Note: the PDK is modified. The flow below ran on ASAP7 with modified .lib files, in which the cells' delays, pin capacitances and power were randomly rescaled. The results are therefore not those of the original ASAP7. The other PDK files (.lef, .gds, wire RC) are unchanged.

[config.mk]
export PLATFORM = asap7
export DESIGN_NAME = demux14_4b_word
export DESIGN_NICKNAME = d
export VERILOG_FILES = /design/src/rtl/demux_pkg.sv /design/src/rtl/gap_counter.sv /design/src/rtl/demux14_4b_word.sv
export SDC_FILE = /design/constraint.sdc
export NUM_CORES = 1
export LEC_CHECK = 0
export BC_NLDM_LIB_FILES = /design/modified/asap7sc7p5t_AO_RVT_FF_nldm_211120.lib /design/modified/asap7sc7p5t_INVBUF_RVT_FF_nldm_220122.lib /design/modified/asap7sc7p5t_OA_RVT_FF_nldm_211120.lib /design/modified/asap7sc7p5t_SIMPLE_RVT_FF_nldm_211120.lib /design/modified/asap7sc7p5t_SEQ_RVT_FF_nldm_220123.lib
export BUFFER_PORTS_ARGS = -buffer_cell BUFx2_ASAP7_75t_R
export CORE_MARGIN = 2
export CORE_UTILIZATION = 25
export CORNER = BC
export CTS_CLUSTER_SIZE = 30
export DETAILED_ROUTE_END_ITERATION = 10
export GPL_ROUTABILITY_DRIVEN = 0
export MAX_ROUTING_LAYER = M5
export PLACE_DENSITY_LB_ADDON = 0.08
export SLEW_MARGIN = 20
export SYNTH_ARGS = -nofsm -noshare
export SYNTH_HDL_FRONTEND = slang
export SYNTH_SLANG_ARGS = --single-unit
[constraint.sdc]
# times in ps, capacitances in fF
create_clock -name clk -period 130 [get_ports clk]
set_clock_uncertainty 5 [all_clocks]
set_input_delay 6.5 -clock clk [delete_from_list [all_inputs] [get_ports clk]]
set_output_delay 6.5 -clock clk [all_outputs]
set_load 10 [all_outputs]
[src/rtl/demux_pkg.sv]
// Shared types and widths for the nibble-to-word demultiplexer.
package demux_pkg;

    localparam int SLOT_W = 2;
    localparam int LANE_W = 4;
    localparam int WORD_W = 16;
    localparam int GAP_W  = 4;
    localparam int NUM_LANES = 1 << SLOT_W;

    // IDLE: no partial group held; COLLECT: 1..3 nibbles held.
    typedef enum logic {
        IDLE    = 1'b0,
        COLLECT = 1'b1
    } state_e;

endpackage

[src/rtl/gap_counter.sv]
// Saturating idle-cycle counter; flags a stalled partial group when the
// count reaches GAP_MAX and rearms itself on the same edge.
module gap_counter
    import demux_pkg::*;
#(
    parameter int GAP_MAX = 4
) (
    input  logic clk,
    input  logic rst_n,
    input  logic clr_i,   // nibble accepted, or no group open
    input  logic en_i,    // idle cycle inside a partial group
    output logic hit_o,   // this idle cycle is the GAP_MAX-th in a row
    output logic drop_o   // registered one-cycle drop pulse
);

    logic [GAP_W-1:0] cnt_q;
    logic [GAP_W-1:0] cnt_inc;
    logic             drop_q;

    // Saturating increment, so a large GAP_MAX can never wrap back to 0.
    always_comb begin
        cnt_inc = (cnt_q == {GAP_W{1'b1}}) ? cnt_q : cnt_q + 1'b1;
        hit_o   = en_i && !clr_i && (cnt_inc == GAP_W'(GAP_MAX));
    end

    // Count idle cycles; a hit returns the counter to 0 for the next group.
    always_ff @(posedge clk or negedge rst_n) begin
        if (!rst_n) begin
            cnt_q  <= '0;
            drop_q <= 1'b0;
        end else begin
            if (clr_i || hit_o)
                cnt_q <= '0;
            else if (en_i)
                cnt_q <= cnt_inc;
            drop_q <= hit_o;
        end
    end

    assign drop_o = drop_q;

endmodule

[src/rtl/demux14_4b_word.sv]
// Round-robin distributor of a valid-qualified nibble stream onto four
// registered lanes, assembling each complete group into a 16-bit word.
module demux14_4b_word
    import demux_pkg::*;
#(
    parameter int GAP_MAX = 4
) (
    input  logic              clk,
    input  logic              reset,      // asynchronous, active low
    input  logic [LANE_W-1:0] in,
    input  logic              in_valid,
    output logic [LANE_W-1:0] out0,
    output logic [LANE_W-1:0] out1,
    output logic [LANE_W-1:0] out2,
    output logic [LANE_W-1:0] out3,
    output logic              out0_valid,
    output logic              out1_valid,
    output logic              out2_valid,
    output logic              out3_valid,
    output logic [WORD_W-1:0] word,
    output logic              word_valid,
    output logic [SLOT_W-1:0] slot,
    output logic              drop_err
);

    state_e                             state_q, state_d;
    logic [SLOT_W-1:0]                  slot_q, slot_d;
    logic [NUM_LANES-1:0][LANE_W-1:0]   lane_q;
    logic [NUM_LANES-1:0]               lane_vld_q;
    logic [WORD_W-1:0]                  word_q;
    logic                               word_vld_q;

    logic wr_en;
    logic done;
    logic cnt_clr;
    logic cnt_en;
    logic cnt_hit;

    gap_counter #(.GAP_MAX(GAP_MAX)) u_gap (
        .clk    (clk),
        .rst_n  (reset),
        .clr_i  (cnt_clr),
        .en_i   (cnt_en),
        .hit_o  (cnt_hit),
        .drop_o (drop_err)
    );

    // Next-state: accept nibbles into slot_q, close the group on slot 3,
    // abandon it when the gap counter hits.
    always_comb begin
        state_d = state_q;
        slot_d  = slot_q;
        wr_en   = 1'b0;
        done    = 1'b0;
        cnt_clr = 1'b0;
        cnt_en  = 1'b0;
        case (state_q)
            IDLE: begin
                cnt_clr = 1'b1;
                if (in_valid) begin
                    wr_en   = 1'b1;
                    slot_d  = SLOT_W'(1);
                    state_d = COLLECT;
                end
            end
            COLLECT: begin
                if (in_valid) begin
                    wr_en   = 1'b1;
                    cnt_clr = 1'b1;
                    if (slot_q == SLOT_W'(NUM_LANES - 1)) begin
                        done    = 1'b1;
                        slot_d  = '0;
                        state_d = IDLE;
                    end else begin
                        slot_d = slot_q + 1'b1;
                    end
                end else begin
                    cnt_en = 1'b1;
                    if (cnt_hit) begin
                        slot_d  = '0;
                        state_d = IDLE;
                    end
                end
            end
            default: begin
                slot_d  = '0;
                state_d = IDLE;
            end
        endcase
    end

    // FSM state and slot pointer.
    always_ff @(posedge clk or negedge reset) begin
        if (!reset) begin
            state_q <= IDLE;
            slot_q  <= '0;
        end else begin
            state_q <= state_d;
            slot_q  <= slot_d;
        end
    end

    // Lane registers hold stale data across a drop; valids are single pulses.
    always_ff @(posedge clk or negedge reset) begin
        if (!reset) begin
            lane_q     <= '0;
            lane_vld_q <= '0;
        end else begin
            lane_vld_q <= '0;
            if (wr_en) begin
                lane_q[slot_q]     <= in;
                lane_vld_q[slot_q] <= 1'b1;
            end
        end
    end

    // The closing nibble comes straight from the input, not lane 3's register.
    always_ff @(posedge clk or negedge reset) begin
        if (!reset) begin
            word_q     <= '0;
            word_vld_q <= 1'b0;
        end else begin
            word_vld_q <= done;
            if (done)
                word_q <= {in, lane_q[2], lane_q[1], lane_q[0]};
        end
    end

    assign out0       = lane_q[0];
    assign out1       = lane_q[1];
    assign out2       = lane_q[2];
    assign out3       = lane_q[3];
    assign out0_valid = lane_vld_q[0];
    assign out1_valid = lane_vld_q[1];
    assign out2_valid = lane_vld_q[2];
    assign out3_valid = lane_vld_q[3];
    assign word       = word_q;
    assign word_valid = word_vld_q;
    assign slot       = slot_q;

endmodule

[asap7_excerpts/config.mk]
# Excerpt of asap7/config.mk
# The design's config.mk overrides what is set with ?=.
export DONT_USE_CELLS          = *x1p*_ASAP7* *xp*_ASAP7*
export DONT_USE_CELLS          += SDF* ICG*
export IO_PLACER_H             ?= M4
export IO_PLACER_V             ?= M5
export PLACE_DENSITY ?= 0.60
export MIN_ROUTING_LAYER       ?= M2
export MIN_CLK_ROUTING_LAYER   ?= M4
export MAX_ROUTING_LAYER       ?= M7
[asap7_excerpts/tech.lef]
# Excerpt of asap7/lef/asap7_tech_1x_201209.lef
LAYER M2
  TYPE ROUTING ;
  DIRECTION HORIZONTAL ;
  WIDTH 0.018 ;
  PITCH 0.045 0.036 ;
END M2
LAYER M3
  TYPE ROUTING ;
  DIRECTION VERTICAL ;
  PITCH 0.036 ;
  WIDTH 0.018 ;
END M3
LAYER M4
  TYPE ROUTING ;
  DIRECTION HORIZONTAL ;
  PITCH 0.048 ;
  WIDTH 0.024 ;
END M4
LAYER M5
  TYPE ROUTING ;
  DIRECTION VERTICAL ;
  PITCH 0.048 ;
  WIDTH 0.024 ;
END M5
LAYER M6
  TYPE ROUTING ;
  DIRECTION HORIZONTAL ;
  PITCH 0.064 ;
  WIDTH 0.032 ;
END M6
LAYER M7
  TYPE ROUTING ;
  DIRECTION VERTICAL ;
  PITCH 0.064 ;
  WIDTH 0.032 ;
  TYPE ROUTING ;
  DIRECTION VERTICAL ;
END M7
# Excerpt of asap7/lef/asap7sc7p5t_28_R_1x_220121a.lef
SITE asap7sc7p5t
  CLASS CORE ;
  SIZE 0.054 BY 0.270 ;
END asap7sc7p5t
[asap7_excerpts/setRC.tcl]
# Excerpt of asap7/setRC.tcl
# Resistance in kohm and capacitance in fF, per um of wire. Final timing uses extracted values instead.
set_layer_rc -layer M2 -resistance 4.62311E-02 -capacitance 1.84542E-01
set_layer_rc -layer M3 -resistance 3.63251E-02 -capacitance 1.53955E-01
set_layer_rc -layer M4 -resistance 2.03083E-02 -capacitance 1.89434E-01
set_layer_rc -layer M5 -resistance 1.93005E-02 -capacitance 1.71593E-01
set_layer_rc -layer M6 -resistance 1.18619E-02 -capacitance 1.76146E-01
set_layer_rc -layer M7 -resistance 1.25311E-02 -capacitance 1.47030E-01
set_wire_rc -signal -resistance 3.23151E-02 -capacitance 1.73323E-01
set_wire_rc -clock -resistance 5.13971E-02 -capacitance 1.44549E-01
[asap7_excerpts/modified/cells.lib]
/* Modified .lib (not the original ASAP7 values) */
/* Excerpt of the modified library that the flow read. Cells: for some kinds of gate, the type with
   the most total area after synthesis (run 1). It also covers part of the worst setup path after
   synthesis (run 1). Delay tables are given for some arcs of that path, cut to the rows and columns
   near its slews and loads. Further tables are examples, with their first few index points only.
   Units and nominal conditions, the same in each file, are given once. Everything else is left out.
   */
/* /design/modified/asap7sc7p5t_AO_RVT_FF_nldm_211120.lib (modified) */
library (asap7sc7p5t_AO_RVT_FF_nldm_211120) {
  delay_model : table_lookup;
  capacitive_load_unit (1,ff);
  leakage_power_unit : "1pW";
  time_unit : "1ps";
  voltage_unit : "1V";
  input_threshold_pct_fall : 50;
  input_threshold_pct_rise : 50;
  nom_voltage : 0.77;
  output_threshold_pct_fall : 50;
  output_threshold_pct_rise : 50;
  slew_lower_threshold_pct_fall : 10;
  slew_lower_threshold_pct_rise : 10;
  slew_upper_threshold_pct_fall : 90;
  slew_upper_threshold_pct_rise : 90;
  lu_table_template (delay_template_7x7_x1) {
    variable_1 : input_net_transition;
    variable_2 : total_output_net_capacitance;
  }
  cell (AOI21x1_ASAP7_75t_R) {
    area : 0.11664;
    leakage_power () {
      value : 151.082;
    }
    pin (Y) {
      direction : output;
      function : "(!A1 * !B) + (!A2 * !B)";
      timing () {
        related_pin : "A2";
        timing_sense : negative_unate;
        timing_type : combinational;
        cell_rise (delay_template_7x7_x1) {
          index_1 ("5, 10");
          index_2 ("0.36, 0.72, 1.44");
          values ( \
            "7.14856, 8.18203, 10.193", \
            "8.38679, 9.4775, 11.5158" \
          );
        }
      }
    }
    pin (A1) {
      direction : input;
      capacitance : 1.1778;
    }
    pin (A2) {
      direction : input;
      capacitance : 1.03528;
    }
    pin (B) {
      direction : input;
      capacitance : 1.17954;
    }
  }
}
/* /design/modified/asap7sc7p5t_INVBUF_RVT_FF_nldm_220122.lib (modified) */
library (asap7sc7p5t_INVBUF_RVT_FF_nldm_211120) {
  lu_table_template (delay_template_7x7_x1) {
    variable_1 : input_net_transition;
    variable_2 : total_output_net_capacitance;
  }
  power_lut_template (power_template_7x7_x1) {
    variable_1 : input_transition_time;
    variable_2 : total_output_net_capacitance;
  }
  cell (BUFx12f_ASAP7_75t_R) {
    area : 0.26244;
    pin (Y) {
      direction : output;
      function : "A";
      timing () {
        related_pin : "A";
        timing_sense : positive_unate;
        timing_type : combinational;
        cell_fall (delay_template_7x7_x1) {
          index_1 ("5, 10");
          index_2 ("5.76, 11.52");
          values ( \
            "7.9638, 9.09929", \
            "9.00562, 10.1419" \
          );
        }
      }
    }
    pin (A) {
      direction : input;
      capacitance : 2.75786;
    }
  }
  cell (BUFx3_ASAP7_75t_R) {
    area : 0.08748;
    leakage_power () {
      value : 262.235;
    }
    pin (Y) {
      direction : output;
      function : "A";
    }
    pin (A) {
      direction : input;
      capacitance : 0.735124;
    }
  }
  cell (BUFx6f_ASAP7_75t_R) {
    area : 0.1458;
    pin (Y) {
      direction : output;
      function : "A";
      timing () {
        related_pin : "A";
        timing_sense : positive_unate;
        timing_type : combinational;
        cell_fall (delay_template_7x7_x1) {
          index_1 ("5, 10, 20");
          index_2 ("5.76, 11.52");
          values ( \
            "8.64045, 10.4219", \
            "9.73967, 11.5343", \
            "11.7551, 13.5168" \
          );
        }
      }
    }
    pin (A) {
      direction : input;
      capacitance : 1.41315;
    }
  }
  cell (INVx1_ASAP7_75t_R) {
    area : 0.04374;
    leakage_power () {
      value : 90.3469;
    }
    pin (Y) {
      direction : output;
      function : "!A";
      timing () {
        related_pin : "A";
        timing_sense : negative_unate;
        timing_type : combinational;
        cell_rise (delay_template_7x7_x1) {
          index_1 ("5, 10");
          index_2 ("0.72, 1.44");
          values ( \
            "3.7066, 5.11599", \
            "4.76141, 6.31614" \
          );
        }
      }
      internal_power () {
        related_pin : "A";
        rise_power (power_template_7x7_x1) {
          index_1 ("5, 10, 20");
          index_2 ("0.72, 1.44, 2.88");
          values ( \
            "0.213876, 0.220273, 0.225521", \
            "0.205926, 0.209776, 0.213672", \
            "0.208703, 0.210207, 0.211462" \
          );
        }
      }
    }
    pin (A) {
      direction : input;
      capacitance : 0.758925;
    }
  }
}
/* /design/modified/asap7sc7p5t_OA_RVT_FF_nldm_211120.lib (modified) */
library (asap7sc7p5t_OA_RVT_FF_nldm_211120) {
  lu_table_template (delay_template_7x7_x1) {
    variable_1 : input_net_transition;
    variable_2 : total_output_net_capacitance;
  }
  cell (OA21x2_ASAP7_75t_R) {
    area : 0.10206;
    leakage_power () {
      value : 264.016;
    }
    pin (Y) {
      direction : output;
      function : "(A1 * B) + (A2 * B)";
      timing () {
        related_pin : "A1";
        timing_sense : positive_unate;
        timing_type : combinational;
        cell_rise (delay_template_7x7_x1) {
          index_1 ("5, 10");
          index_2 ("1.44, 2.88, 5.76");
          values ( \
            "15.1489, 17.6, 21.7984", \
            "16.5644, 19.0161, 23.2113" \
          );
        }
      }
    }
    pin (A1) {
      direction : input;
      capacitance : 0.729661;
    }
    pin (A2) {
      direction : input;
      capacitance : 0.765218;
    }
    pin (B) {
      direction : input;
      capacitance : 0.750859;
    }
  }
}
/* /design/modified/asap7sc7p5t_SIMPLE_RVT_FF_nldm_211120.lib (modified) */
library (asap7sc7p5t_SIMPLE_RVT_FF_nldm_250407) {
  lu_table_template (delay_template_7x7) {
    variable_1 : input_net_transition;
    variable_2 : total_output_net_capacitance;
  }
  power_lut_template (power_template_7x7) {
    variable_1 : input_transition_time;
    variable_2 : total_output_net_capacitance;
  }
  cell (AND4x1_ASAP7_75t_R) {
    area : 0.10206;
    cell_leakage_power : 100.401;
    leakage_power () {
      value : 100.401;
    }
    pin (Y) {
      direction : output;
      function : "(A * B * C * D)";
      timing () {
        related_pin : "A";
        timing_sense : positive_unate;
        timing_type : combinational;
        cell_rise (delay_template_7x7) {
          index_1 ("5, 10");
          index_2 ("0.72, 1.44");
          values ( \
            "12.5626, 14.4669", \
            "13.3267, 15.2301" \
          );
        }
      }
      internal_power () {
        related_pin : "D";
        rise_power (power_template_7x7) {
          index_1 ("5, 10");
          index_2 ("0.72, 1.44");
          values ( \
            "0.584169, 0.595235", \
            "0.569155, 0.580009" \
          );
        }
      }
    }
    pin (A) {
      direction : input;
      capacitance : 0.76938;
    }
    pin (B) {
      direction : input;
      capacitance : 0.718215;
    }
    pin (C) {
      direction : input;
      capacitance : 0.71617;
    }
    pin (D) {
      direction : input;
      capacitance : 0.737166;
    }
  }
  cell (NAND2x1_ASAP7_75t_R) {
    area : 0.08748;
    cell_leakage_power : 170.873;
    leakage_power () {
      value : 170.873;
    }
    pin (Y) {
      direction : output;
      function : "(!A) + (!B)";
      timing () {
        related_pin : "A";
        timing_sense : negative_unate;
        timing_type : combinational;
        cell_rise (delay_template_7x7) {
          index_1 ("5, 10, 20");
          index_2 ("0.72, 1.44, 2.88");
          values ( \
            "4.96316, 6.24461, 8.73555", \
            "6.01215, 7.30125, 9.80915", \
            "7.86835, 9.40218, 12.009" \
          );
        }
      }
    }
    pin (A) {
      direction : input;
      capacitance : 1.26241;
    }
    pin (B) {
      direction : input;
      capacitance : 1.26424;
    }
  }
  cell (NOR2x1_ASAP7_75t_R) {
    area : 0.08748;
    cell_leakage_power : 105.966;
    leakage_power () {
      value : 105.966;
    }
    pin (Y) {
      direction : output;
      function : "(!A * !B)";
      timing () {
        related_pin : "A";
        timing_sense : negative_unate;
        timing_type : combinational;
        cell_rise (delay_template_7x7) {
          index_1 ("5, 10");
          index_2 ("0.72, 1.44, 2.88");
          values ( \
            "5.62883, 7.19599, 10.2612", \
            "6.63989, 8.25707, 11.3376" \
          );
        }
      }
    }
    pin (A) {
      direction : input;
      capacitance : 1.35091;
    }
    pin (B) {
      direction : input;
      capacitance : 1.3692;
    }
  }
  cell (OR3x1_ASAP7_75t_R) {
    area : 0.08748;
    cell_leakage_power : 117.219;
    leakage_power () {
      value : 117.219;
    }
    pin (Y) {
      direction : output;
      function : "(A) + (B) + (C)";
    }
    pin (A) {
      direction : input;
      capacitance : 0.660232;
    }
    pin (B) {
      direction : input;
      capacitance : 0.619319;
    }
    pin (C) {
      direction : input;
      capacitance : 0.652731;
    }
  }
  cell (OR4x1_ASAP7_75t_R) {
    area : 0.10206;
    pin (Y) {
      direction : output;
      function : "(A) + (B) + (C) + (D)";
      timing () {
        related_pin : "D";
        timing_sense : positive_unate;
        timing_type : combinational;
        cell_fall (delay_template_7x7) {
          index_1 ("5, 10, 20, 40");
          index_2 ("0.72, 1.44");
          values ( \
            "23.9488, 26.6538", \
            "24.6961, 27.3991", \
            "26.1119, 28.8224", \
            "28.3459, 31.1139" \
          );
        }
      }
    }
    pin (A) {
      direction : input;
      capacitance : 0.663499;
    }
    pin (B) {
      direction : input;
      capacitance : 0.619781;
    }
    pin (C) {
      direction : input;
      capacitance : 0.618457;
    }
    pin (D) {
      direction : input;
      capacitance : 0.636747;
    }
  }
  cell (TIEHIx1_ASAP7_75t_R) {
    area : 0.04374;
    cell_leakage_power : 2.12752;
    leakage_power () {
      value : 2.12752;
    }
    pin (H) {
      direction : output;
      function : "1";
    }
  }
  cell (XNOR2x1_ASAP7_75t_R) {
    area : 0.17496;
    cell_leakage_power : 294.932;
    leakage_power () {
      value : 294.932;
    }
    pin (Y) {
      direction : output;
      function : "(A * B) + (!A * !B)";
      timing () {
        related_pin : "A";
        timing_sense : non_unate;
        timing_type : combinational;
        cell_rise (delay_template_7x7) {
          index_1 ("5, 10, 20");
          index_2 ("0.72, 1.44, 2.88");
          values ( \
            "7.48753, 9.48822, 13.3328", \
            "9.07137, 11.0344, 14.8758", \
            "11.5722, 14.0057, 18.1104" \
          );
        }
      }
    }
    pin (A) {
      direction : input;
      capacitance : 1.47947;
    }
    pin (B) {
      direction : input;
      capacitance : 1.49533;
    }
  }
}
/* /design/modified/asap7sc7p5t_SEQ_RVT_FF_nldm_220123.lib (modified) */
library (asap7sc7p5t_SEQ_RVT_FF_nldm_220123) {
  lu_table_template (delay_template_7x7) {
    variable_1 : input_net_transition;
    variable_2 : total_output_net_capacitance;
  }
  power_lut_template (passive_power_template_7x1) {
    variable_1 : input_transition_time;
  }
  cell (DFFASRHQNx1_ASAP7_75t_R) {
    area : 0.37908;
    leakage_power () {
      value : 457.61;
    }
    pin (QN) {
      direction : output;
      function : "IQN";
      timing () {
        related_pin : "CLK";
        timing_sense : non_unate;
        timing_type : rising_edge;
        cell_fall (delay_template_7x7) {
          index_1 ("5, 10, 20");
          index_2 ("0.72, 1.44, 2.88");
          values ( \
            "22.6439, 25.0732, 28.9891", \
            "23.5939, 26.0263, 29.9426", \
            "25.3312, 27.7598, 31.6814" \
          );
        }
      }
    }
    pin (CLK) {
      direction : input;
      capacitance : 0.477994;
      internal_power () {
        when : "(!D * !RESETN * !SETN * !QN)";
        rise_power (passive_power_template_7x1) {
          index_1 ("5, 10");
          values ( \
            "0.411435, 0.405482" \
          );
        }
      }
    }
    pin (D) {
      direction : input;
      capacitance : 0.592258;
    }
    pin (RESETN) {
      direction : input;
      capacitance : 0.762764;
    }
    pin (SETN) {
      direction : input;
      capacitance : 1.10624;
    }
    ff (IQN,IQNN) {
      clear : "!SETN";
      clocked_on : "CLK";
      next_state : "!D";
      preset : "!RESETN";
    }
  }
}
The following results are with the modified .lib, not the original.
# Word-level counts from Yosys, hierarchy flattened
# Index checks and enable logic that the tools add are counted.
[totals]
mem_bits_ro = 0
ff_bits = 45
n_memories = 0
out_inout_bits = 40
latch_bits = 0
in_bits = 7
ram_bits = 0
wordCells = 53
[op_classes]
mux = 25
div = 0
bitwise = 1
n_shift = 0
mul = 0
n_reduce_logical = 7
order_cmp = 2
n_addsub = 2
eq_ne = 5
[op_table]
columns = ["operator", "n"]
rows = [
  ["2-to-1 mux 4 bit", 5],
  ["bitwise mux 16 bit", 1],
  ["2-to-1 mux 1 bit", 10],
  ["demux 4 bit (select 2 bit)", 1],
  ["2-to-1 mux 2 bit", 4],
  ["adder 4 x 1 -> 4 bit, second input constant", 1],
  ["equality test 4 x 3 -> 1 bit, second input constant", 1],
  ["equality test 4 bit, second input constant", 1],
  ["case mux 1 bit (2 select lines)", 2],
  ["case mux 2 bit (2 select lines)", 1],
  ["logical AND 1 bit", 3],
  ["less-than comparator 2 x 3 -> 1 bit, second input constant", 1],
  ["!= test 3 x 2 -> 1 bit, second input constant", 1],
  ["adder 2 x 1 -> 2 bit, second input constant", 1],
  ["demux 1 bit (select 2 bit)", 1],
  ["equality test 2 bit, second input constant", 1],
  [">= comparator 2 x 1 -> 1 bit, second input constant", 1],
  ["!= test 2 bit, second input constant", 1],
  ["AND reduction 2 bit", 1],
  ["nonzero test 2 bit", 1],
  ["zero test 1 bit", 1],
  ["logical OR 1 bit", 1],
  ["inverter 1 bit", 1],
]

# Depth between registers and ports, before layout
# Gate-level depths: netlist (run 1).
[logic_depth]
ltp_word = 8
ltp_mapped = 6
depth_no_buf = 3

# Hierarchy
# Synthesis (run 1) repeated with hierarchy kept, for this count alone.
[unflattened]
hier_cells = 203
area_unflattened_um2 = 30.428
[by_module_without_submodules]
columns = ["mod", "n_inst", "cells_per_inst", "area_each_um2"]
rows = [
  ["demux14_4b_word", 1, 179, 26.667],
  ["gap_counter", 1, 24, 3.762],
]

# Least setup slack after synthesis (run 1)
# OpenSTA, ideal clock, no wires.
[synth_timing]
path_kind = "register -> register"
start = "reg slot_q[0] (netlist: slot[0])"
end = "reg word_q[10] (netlist: word[10])"
path_buffers = 3
t_arrival_ps = 91.3
setup_time_ps = 9.3
period_less_slack_ps = 105.5
slack_ps = 24.5
stages_incl_launch_ff = 6
cell_sequence = "DFFASRHQNx1 > BUFx3 > OR4x1 > BUFx6f > BUFx12f > AOI21x1"
[synth_between]
elab_chain_len = 4
[synth_lines]
columns = ["element", "line_no", "rtl"]
rows = [
  ["start: declaration", "demux14_4b_word.sv:27", "logic [SLOT_W-1:0] slot_q, slot_d;"],
  ["start signal: assignment", "demux14_4b_word.sv:99", "slot_q <= slot_d;"],
  ["equality test 2 bit", "demux14_4b_word.sv:70", "if (slot_q == SLOT_W'(NUM_LANES - 1)) begin"],
  ["2-to-1 mux 1 bit", "demux14_4b_word.sv:70", ""],
  ["2-to-1 mux 1 bit", "demux14_4b_word.sv:67", "if (in_valid) begin"],
  ["2-to-1 mux 1 bit", "demux14_4b_word.sv:57", "case (state_q)"],
  ["end signal: assignment", "demux14_4b_word.sv:125", "word_q <= {in, lane_q[2], lane_q[1], lane_q[0]};"],
  ["end: declaration", "demux14_4b_word.sv:30", "logic [WORD_W-1:0] word_q;"],
]
# No other way between the ends.
# A chain may end at the register's enable or synchronous reset.

# Final worst setup path (run 1)
[layout_timing]
start = "reg slot_q[1] (netlist: slot[1])"
end = "out slot[1]"
[layout_rtl]
columns = ["element", "line_no", "rtl"]
rows = [
  ["end: declaration", "demux14_4b_word.sv:22", "output logic [SLOT_W-1:0] slot,"],
]
# No word-level cell between the ends.

# Use of the excerpt's cells after synthesis (run 1)
[synth_cell_usage]
columns = ["cell", "n", "total_area_um2"]
rows = [
  ["DFFASRHQNx1", 45, 17.059],
  ["AND4x1", 20, 2.041],
  ["INVx1", 46, 2.012],
  ["AOI21x1", 16, 1.866],
  ["OA21x2", 10, 1.021],
  ["OR3x1", 8, 0.700],
  ["NOR2x1", 7, 0.612],
  ["OR4x1", 5, 0.510],
  ["BUFx3", 5, 0.437],
  ["BUFx6f", 2, 0.292],
  ["BUFx12f", 1, 0.262],
  ["NAND2x1", 2, 0.175],
  ["XNOR2x1", 1, 0.175],
  ["TIEHIx1", 1, 0.044],
  ["other types (11)", 30, 2.756],
  ["all cells", 199, 29.962],
]

# Worst setup path after synthesis (run 1), arc by arc
# OpenSTA, ideal clock, no wires.
[synth_path_start]
path_kind = "register -> register"
launch_clock_arrival_ps = 0.0
[synth_arcs]
columns = ["cell", "arc", "edge_in_out", "input_transition_ps", "load_fF", "cell_delay_ps"]
rows = [
  ["DFFASRHQNx1", "CLK->QN", "rise->fall", 0.0, 0.74, 21.7],
  ["BUFx3", "A->Y", "fall->fall", 9.0, 8.92, 13.3],
  ["OR4x1", "D->Y", "fall->fall", 11.6, 1.41, 27.5],
  ["BUFx6f", "A->Y", "fall->fall", 12.8, 9.44, 11.4],
  ["BUFx12f", "A->Y", "fall->fall", 7.5, 10.08, 9.3],
  ["AOI21x1", "A2->Y", "fall->rise", 5.6, 0.59, 8.0],
]
[synth_capture]
t_arrival_ps = 91.3
t_required_ps = 115.7
slack_ps = 24.5

The following results are with the modified .lib, not the original.
==> results.cfg, run 1 <==
[run_status]
run_status = finished with violations
violations = hold timing

[final_layout]
num_antenna_cells = 0
final_area_sq_um = 38.19
fin_util_pct = 33.41
layout-drive-gt1-share_pct = 28.19
final_nets = 304
finalNonFillerCells = 376
area_delta_synth_final_pct = 27.44

[timing]
rsz0062_at_grt = no
maxSlewHeadroom_pct = 67.58
min_period_ps = 116.9
worstMarginPinSlew_ps = 103.7
setup_viol = 0
max_freq_mhz = 8551
hold_ws_ps = -3.025
tns_ps = 0
slew_violations = 0
hold_viol_final = 2
finalCritPeriodShare_pct = 89.96

[power]
ir_worst_vdd_v = 0.02404
finalPower_uw = 3541
leakage_uw = 0.03440
p_per_area_mw_per_mm2 = 92720

[setup_path]
end_kind = output port
cp.required_ps = 119
crit_cells = 3
ff2ff_setup_slack_ps = 14
r2r_start = state_q
critPathSlowestCell = DFFASRHQNx1
crit_arrival_ps = 105
cp-start-kind = flop
crit_type = flop to output port
critPathMaxFanout = 21
r2r-end = word[4]
reg2regPathDepth = 3
critPathMaxStageDelay_ps = 29
path_cells = INVx1 -> BUFx3 -> BUFx2
crit_path_start = slot[1]
worst-path-buf-inv = 3
critPathTopFamily = buffers and inverters
crit_end = slot[1]

[global_route]
grt_pass1_vias = 1899
grt_max_degree = 46
grt_usage_pct = 4.823
overflow = 0
grt_pass1_wl_mm = 1.065

[run]
maxCapViolCount = 0

[floorplan]
floorplan.initialDensity_pct = 26.22
die_h_um = 14.95
coreArea_sq_um = 114.3
die_area_sq_um = 223.4
chipWidth_um = 14.95
rows = 39
ioPinCount = 47

[synthesis]
ys_seq_area_share_pct = 56.93
synthCells = 199
synth_area_per_cell_sq_um = 0.1506
yosys_warnings = 1
yosys_register_bits = 45
ys_types = 25
syn_area_sq_um = 29.96

[clock_network]
cts_max_level = 2
cts_tree = built
root_buffer = BUFx4
clk_pin_slew_ps = 12
clock_path_buffers = 2
clock_sinks = 45
numCtsBuffers = 5
clock_latency_ps = 28

[route]
drt_iter0_markers = 42
dr.pass1.iters = 2
ant_nets = 0
routed_wl_um = 660
vias_per_cell = 5.428
vias = 2041
drc = 0
routedWlPerCell_um = 1.755

[placement]
hpwl_um = 494
placed_area_sq_um = 36.83
dp_cells = 361
port_buffers = 46

[hold_path]
hp-class = input pin to async pin
==> power by group <==
part | internal (uW) | switching [uW] | total (uW) | leakage (uW)
logic | 728 | 1230 | 1950 | 0.0205
clock network | 241 | 164 | 405 | 0.00129
registers | 1010 | 167 | 1180 | 0.0126
==> Yosys cell counts <==
| cell | count | area (sq um) |
|---|---|---|
| INVx1 | 46 | 2.012 |
| DFFASRHQNx1 | 45 | 17.06 |
| AND4x1 | 20 | 2.041 |
| AOI21x1 | 16 | 1.866 |
| AO21x1 | 12 | 1.050 |
| OA21x2 | 10 | 1.021 |
| OR3x1 | 8 | 0.6998 |
| NOR2x1 | 7 | 0.6124 |
| BUFx2 | 5 | 0.3645 |
| BUFx3 | 5 | 0.4374 |
| OR4x1 | 5 | 0.5103 |
| AND3x1 | 4 | 0.3499 |
| BUFx6f | 2 | 0.2916 |
| NAND2x1 | 2 | 0.1750 |
| OR2x2 | 2 | 0.1750 |
| AND2x2 | 1 | 0.08748 |
| AOI211x1 | 1 | 0.1750 |
| AOI22x1 | 1 | 0.1458 |
| BUFx12f | 1 | 0.2624 |
| INVx2 | 1 | 0.05832 |
| INVx6 | 1 | 0.1166 |
| OA211x2 | 1 | 0.1166 |
| OAI21x1 | 1 | 0.1166 |
| TIEHIx1 | 1 | 0.04374 |
| XNOR2x1 | 1 | 0.1750 |
==> cell usage in the layout (no fill, tap or decap), types with 2 or more instances in the layout <==
cell type,count
TIEHIx1,45
BUFx4,5
AOI21x1,16
AO21x1,12
BUFx2,53
INVx1,46
AND4x1,20
BUFx3,7
OR2x2,2
OR3x1,8
AND3x1,4
NAND2x1,2
OR4x1,5
NOR2x1,7
OA21x2,10
DFFASRHQNx1,45
==> cell families after synthesis <==
| family | count (synthesis) | synth area share (%) |
|---|---|---|
| flops | 45 | 56.93 |
| compound gates | 42 | 14.99 |
| other cells | 1 | 0.1460 |
| xor+xnor | 1 | 0.5839 |
| simple gates | 49 | 15.52 |
| buf+inv | 61 | 11.82 |
==> state kept, by name, summed over array words and instances, names as in the netlist, 2 cells and up <==
signal / flops
out1: 4
u_gap.cnt_q: 4
out0: 4
lane_vld_q: 4
slot: 2
out3: 4
out2: 4
word: 16
==> repair_timing <==
action,4_1_cts,5_1_grt
resized for setup,0,0
setup buffers,0,1
hold endpoints to repair,40,0
endpoints found under the setup margin,0,1
hold buffers,6,0
==> through the flow <==
stage | setup slack, ps | hold WS [ps]
2_1_floorplan | 24.46 | -8.980
3_3_place_gp | 20.00 | 22.15
3_5_place_dp | 18.22 | 22.40
4_1_cts | 3.330 | 0.6234
5_1_grt | 8.560 | 0.6759
6_report | 13.06 | -3.025
==> routing by layer <==
metal	GRT usage (%)	vias to the layer above	wire length (um)
M2	8.279	1130	271
M5	1.368	0	33
M6	-	0	0
M3	7.061	87	318
M4	1.408	34	37
M7	-	-	0
M1	-	790	-
==> how the worst min path moves through the flow <==
stage                     cells after the start  slack (ps)            end     from
after floorplan                               0          -9  lane_vld_q[0]    reset
after global placement                        1          22        word[7]  word[7]
after detailed placement                      2          22        out0[1]    in[1]
after CTS                                     3         0.6        out0[0]    in[0]
after global routing                          2         0.7        word[0]    reset
final                                         2          -3        word[0]    reset
==> cell type report <==
class | instances | area (sq um)
Clock buffer | 7 | 0.7582
Clock inverter | 1 | 0.07290
Fill cell | 615 | 76.11
Inverter | 48 | 2.187
Multi-Input combinational cell | 92 | 9.317
Sequential cell | 45 | 17.06
Tap cell | 78 | 2.274
Tie cell | 45 | 1.968
Timing Repair Buffer | 60 | 4.549
(Power assumes the default switching activity.)
==> run 2: changes to the inputs <==
- CORE_UTILIZATION: 25 -> 30
The following results are with the modified .lib, not the original.
==> results.cfg, run 2 (synthesis gave the netlist of run 1 again) <==
[run_status]
run_status = finished with violations
violations = hold timing

[floorplan]
rows = 36
die_h_um = 13.99
coreArea_sq_um = 96.58
floorplan.initialDensity_pct = 31.02
die_area_sq_um = 195.8
chipWidth_um = 13.99
ioPinCount = 47

[timing]
slew_violations = 0
hold_ws_ps = -3.396
min_period_ps = 119.7
max_freq_mhz = 8352
worstMarginPinSlew_ps = 99.37
setup_viol = 0
tns_ps = 0
hold_viol_final = 2
rsz0062_at_grt = no
finalCritPeriodShare_pct = 92.10
maxSlewHeadroom_pct = 68.95

[final_layout]
largest_reg_flops = 16
fin_util_pct = 39.37
num_antenna_cells = 0
layout-drive-gt1-share_pct = 28.67
final_nets = 306
area_delta_synth_final_pct = 26.91
fillers = 536
final_area_sq_um = 38.02
final_cell_mix = 58 x BUFx2, 46 x INVx1, 45 x DFFASRHQNx1, 45 x TIEHIx1, 20 x AND4x1
final_common_cell = BUFx2

[setup_path]
critPathTopFamily = buffers and inverters
r2r-end = word[6]
r2r_start = slot[0]
crit_arrival_ps = 108
critPathMaxFanout = 14
critPathSlowestCell = DFFASRHQNx1
worst-path-buf-inv = 3
cp-start-kind = flop
reg2regPathDepth = 3
ff2ff_setup_slack_ps = 15
critPathMaxStageDelay_ps = 34
cp.required_ps = 119
crit_cells = 3
crit_type = flop to output port
end_kind = output port
path_cells = INVx1 -> BUFx3 -> BUFx2

[power]
finalPower_uw = 3502
p_per_area_mw_per_mm2 = 92100
ir_worst_vdd_v = 0.01879
leakage_uw = 0.03435

[clock_network]
clock_path_buffers = 2
clock_sinks = 45
cts_max_level = 2
cts_hold_buf = 7
clock_latency_ps = 26
root_buffer = BUFx2
clk_pin_slew_ps = 21
cts_tree = built
cts_resized = 0
cts_setup_buffers = 0
numCtsBuffers = 5

[route]
wl_m4_um = 46
m2_length_um = 258
vias = 2007
dr.pass1.iters = 2
routedWlPerCell_um = 1.712
vias_per_cell = 5.395
m3_wirelength_um = 300
routed_wl_um = 637
drc = 0
drt_iter0_markers = 69
ant_nets = 0

[placement]
placed_area_sq_um = 36.77
port_buffers = 46
hpwl_um = 470.8

[global_route]
overflow = 0
grt_pass1_vias = 1925
grt_usage_pct = 5.296
grt_pass1_wl_mm = 1.010
grt_max_degree = 46

[hold_path]
hp-class = input pin to async pin

[run]
maxCapViolCount = 0
==> run 2: stage by stage <==
step / setup WS [ps] / hold WS [ps] / cells
detailed placement: 19.58 / 22.26 / 357
floorplan: 24.46 / -8.980 / 243
finish: 10.26 / -3.396 / 372
CTS: 9.306 / 0.5222 / 372
global placement: 20.66 / 22.14 / 357
global route: 4.021 / 0.3586 / 372
==> run 2: worst max-delay path by stage <==
stage              from  endpoint  slack [ps]
6_report        slot[1]   slot[1]          10
5_1_grt         slot[1]   slot[1]           4
4_1_cts         slot[1]   slot[1]           9
3_5_place_dp    slot[0]   out0[3]          20
3_3_place_gp   in_valid  word[15]          21
2_1_floorplan   slot[0]  word[10]          24
==> run 2: area by class of cell <==
| type | instances | area [sq um] | area share, % |
|---|---|---|---|
| Timing Repair Buffer | 62 | 4.651 | 12.23 |
| Clock buffer | 6 | 0.5978 | 1.572 |
| Tap cell | 72 | 2.100 | 5.521 |
| Inverter | 48 | 2.187 | 5.752 |
| Clock inverter | 2 | 0.1458 | 0.3834 |
| Sequential cell | 45 | 17.06 | 44.86 |
| Multi-Input combinational cell | 92 | 9.317 | 24.50 |
| Tie cell | 45 | 1.968 | 5.176 |
==> run 2: worst reg2reg max path: stages, from the launching register on <==
cell and delay [ps]:
DFFASRHQNx1 36, OR4x1 27, BUFx3 15, AOI21x1 24
==> run 2: per-layer routing <==
metal | up-vias | share of wire (%) | track usage, %
M1 | 794 | - | -
M5 | 0 | 5.0 | 1.421
M2 | 1096 | 41 | 8.909
M3 | 84 | 47 | 7.908
M6 | 0 | 0 | -
M4 | 33 | 7.2 | 1.670
M7 | - | 0 | -
==> run 2: where the power goes <==
part,internal [uW],switching [uW]
clock,189,174
combinational,742,1220
sequential,1010,166
==> run 3: changes to the inputs <==
- ABC_AREA: default -> 1
The following results are with the modified .lib, not the original.
==> results.cfg, run 3 <==
[run_status]
run_status = finished clean

[clock_network]
cts_tree = built
cts_max_level = 2
clock_path_buffers = 2
clock_latency_ps = 26
clk_pin_slew_ps = 20
cts_setup_buffers = 0
clock_sinks = 45
cts_resized = 0
root_buffer = BUFx2
numCtsBuffers = 5

[route]
ant_nets = 0
drc = 0
routed_wl_um = 597
vias_per_cell = 4.934
dr.pass1.iters = 2
drt_iter0_markers = 44
wl_m4_um = 40
m3_wirelength_um = 285
vias = 1929
routedWlPerCell_um = 1.527
m2_length_um = 240

[final_layout]
area_delta_synth_final_pct = 25.38
final_cell_mix = 63 x BUFx2, 51 x NAND2x1, 45 x DFFASRHQNx1, 45 x TIEHIx1, 44 x INVx1
fin_util_pct = 39.42
num_antenna_cells = 0
final_nets = 323
fillers = 565
final_common_cell = BUFx2
layout-drive-gt1-share_pct = 31.23
largest_reg_flops = 16

[floorplan]
floorplan.initialDensity_pct = 31.44
chipWidth_um = 14.39
die_area_sq_um = 207.1
ioPinCount = 47
die_h_um = 14.39
rows = 37
coreArea_sq_um = 103.0

[hold_path]
hp-class = input pin to async pin

[timing]
worstMarginPinSlew_ps = 98.49
hold_viol_final = 0
tns_ps = 0
slew_violations = 0
finalCritPeriodShare_pct = 89.97
maxSlewHeadroom_pct = 69.22
rsz0062_at_grt = no
min_period_ps = 117.0
max_freq_mhz = 8550
setup_viol = 0

[synthesis]
synth.most_common_cell = NAND2x1
synth_top_area_share_pct = 52.66
ys_types = 23
synth_top_flop_cell = DFFASRHQNx1
ys_top_cells_by_area = DFFASRHQNx1 53%, NAND2x1 14%, NAND2x2 9.0%, OAI21x1 6.1%, INVx1 5.9%
synth_area_per_cell_sq_um = 0.1507
synthCells = 215
async_flop_share_pct = 100.0
yosys_warnings = 1
syn_area_sq_um = 32.40
synth_common_cells = 51 x NAND2x1, 45 x DFFASRHQNx1, 44 x INVx1
synth_top_cell_by_area = DFFASRHQNx1
yosys_register_bits = 45
ys_seq_area_share_pct = 52.66

[setup_path]
r2r_start = slot[1]
crit_path_start = slot[1]
r2r-end = word[14]
end_kind = flop
cp-start-kind = flop
critPathMaxFanout = 7
crit_type = flop to flop
crit_arrival_ps = 129
ff2ff_setup_slack_ps = 13
cp.required_ps = 142
reg2regPathDepth = 5

[power]
leakage_uw = 0.04297
p_per_area_mw_per_mm2 = 77800
ir_worst_vdd_v = 0.02009

[placement]
hpwl_um = 455.5
port_buffers = 46

[global_route]
grt_max_degree = 46
grt_pass1_wl_um = 967
grt_pass1_vias = 1880
overflow = 0
grt_usage_pct = 4.763

[run]
maxCapViolCount = 0
[run 3: cell types whose count changed after synthesis, sizes merged, moves of 3 or more]
cell and delta:
AND3 +3, AND4 -20, AO21 -9, AOI21 -14
NAND2 +69, NAND3 +3, NOR2 -4, OA21 -9
OAI21 +16, OR3 -8, OR4 -5
[run 3: layout make-up]
| cell class | instances | area [sq um] | share of cell area (%) |
|---|---|---|---|
| multi-input combinational | 109 | 11.63 | 28.64 |
| tie | 45 | 1.968 | 4.846 |
| sequential | 45 | 17.06 | 42.00 |
| clock buffer | 8 | 0.9040 | 2.225 |
| inverter | 48 | 2.245 | 5.528 |
| tap | 74 | 2.158 | 5.312 |
| timing repair buffer | 62 | 4.651 | 11.45 |
[run 3: kinds of logic after synthesis]
| family | count (synthesis) | share of synthesized area [%] |
|---|---|---|
| AOI/OAI and AO/OA | 23 | 7.966 |
| xor gates and xnor gates | 1 | 0.4950 |
| buffers and inverters | 60 | 11.30 |
| DFF | 45 | 52.66 |
| other | 1 | 0.1350 |
| and+or+nand+nor | 85 | 27.45 |
[run 3: layer usage]
metal | share of wire [%] | global-route usage [%] | vias to the layer above
M4 | 6.7 | 1.651 | 29
M2 | 40 | 7.881 | 1049
M6 | 0 | - | 0
M5 | 5.2 | 1.458 | 0
M1 | - | - | 773
M3 | 48 | 6.959 | 78
M7 | 0 | - | -
[run 3: power by group]
| part | internal [uW] | total [uW] | switching [uW] |
|---|---|---|---|
| sequential | 894 | 1010 | 120 |
| combinational | 589 | 1700 | 1110 |
| clock | 283 | 447 | 164 |
| total | 1770 | 3160 | 1390 |
[run 3: worst max-delay path: stages (launching register included)]
cell and delay [ps]:
DFFASRHQNx1 38, NOR2x2 9, AND3x2 26, BUFx3 15, NAND2x1 7, NAND2x2 5
[run 3: repair_timing]
action,CTS,global route
hold endpoints to repair,46,0
hold buffers,11,0
setup endpoints to repair,0,0
[run 3: worst max-delay path by stage]
stage                     to  slack, ps  cells past startpoint
global placement     word[6]         18                      5
global route         word[6]          9                      5
detailed placement   word[6]         16                      5
CTS                 word[14]         13                      5
finish              word[14]         13                      5
floorplan            slot[1]         19                      5
[run 3: per-stage QoR]
step           setup WS [ps]  area, sq um  hold slack, ps  total power, uW  instances
2_1_floorplan          19.23        34.32          -8.980             2350        259
3_3_place_gp           17.90        38.91           19.77             2743        372
3_5_place_dp           16.18        38.91           20.15             2747        372
4_1_cts                13.37        40.62           2.018             3199        391
5_1_grt                9.412        40.62           2.664             3259        391
6_report               13.04        40.62          0.5106             3160        391
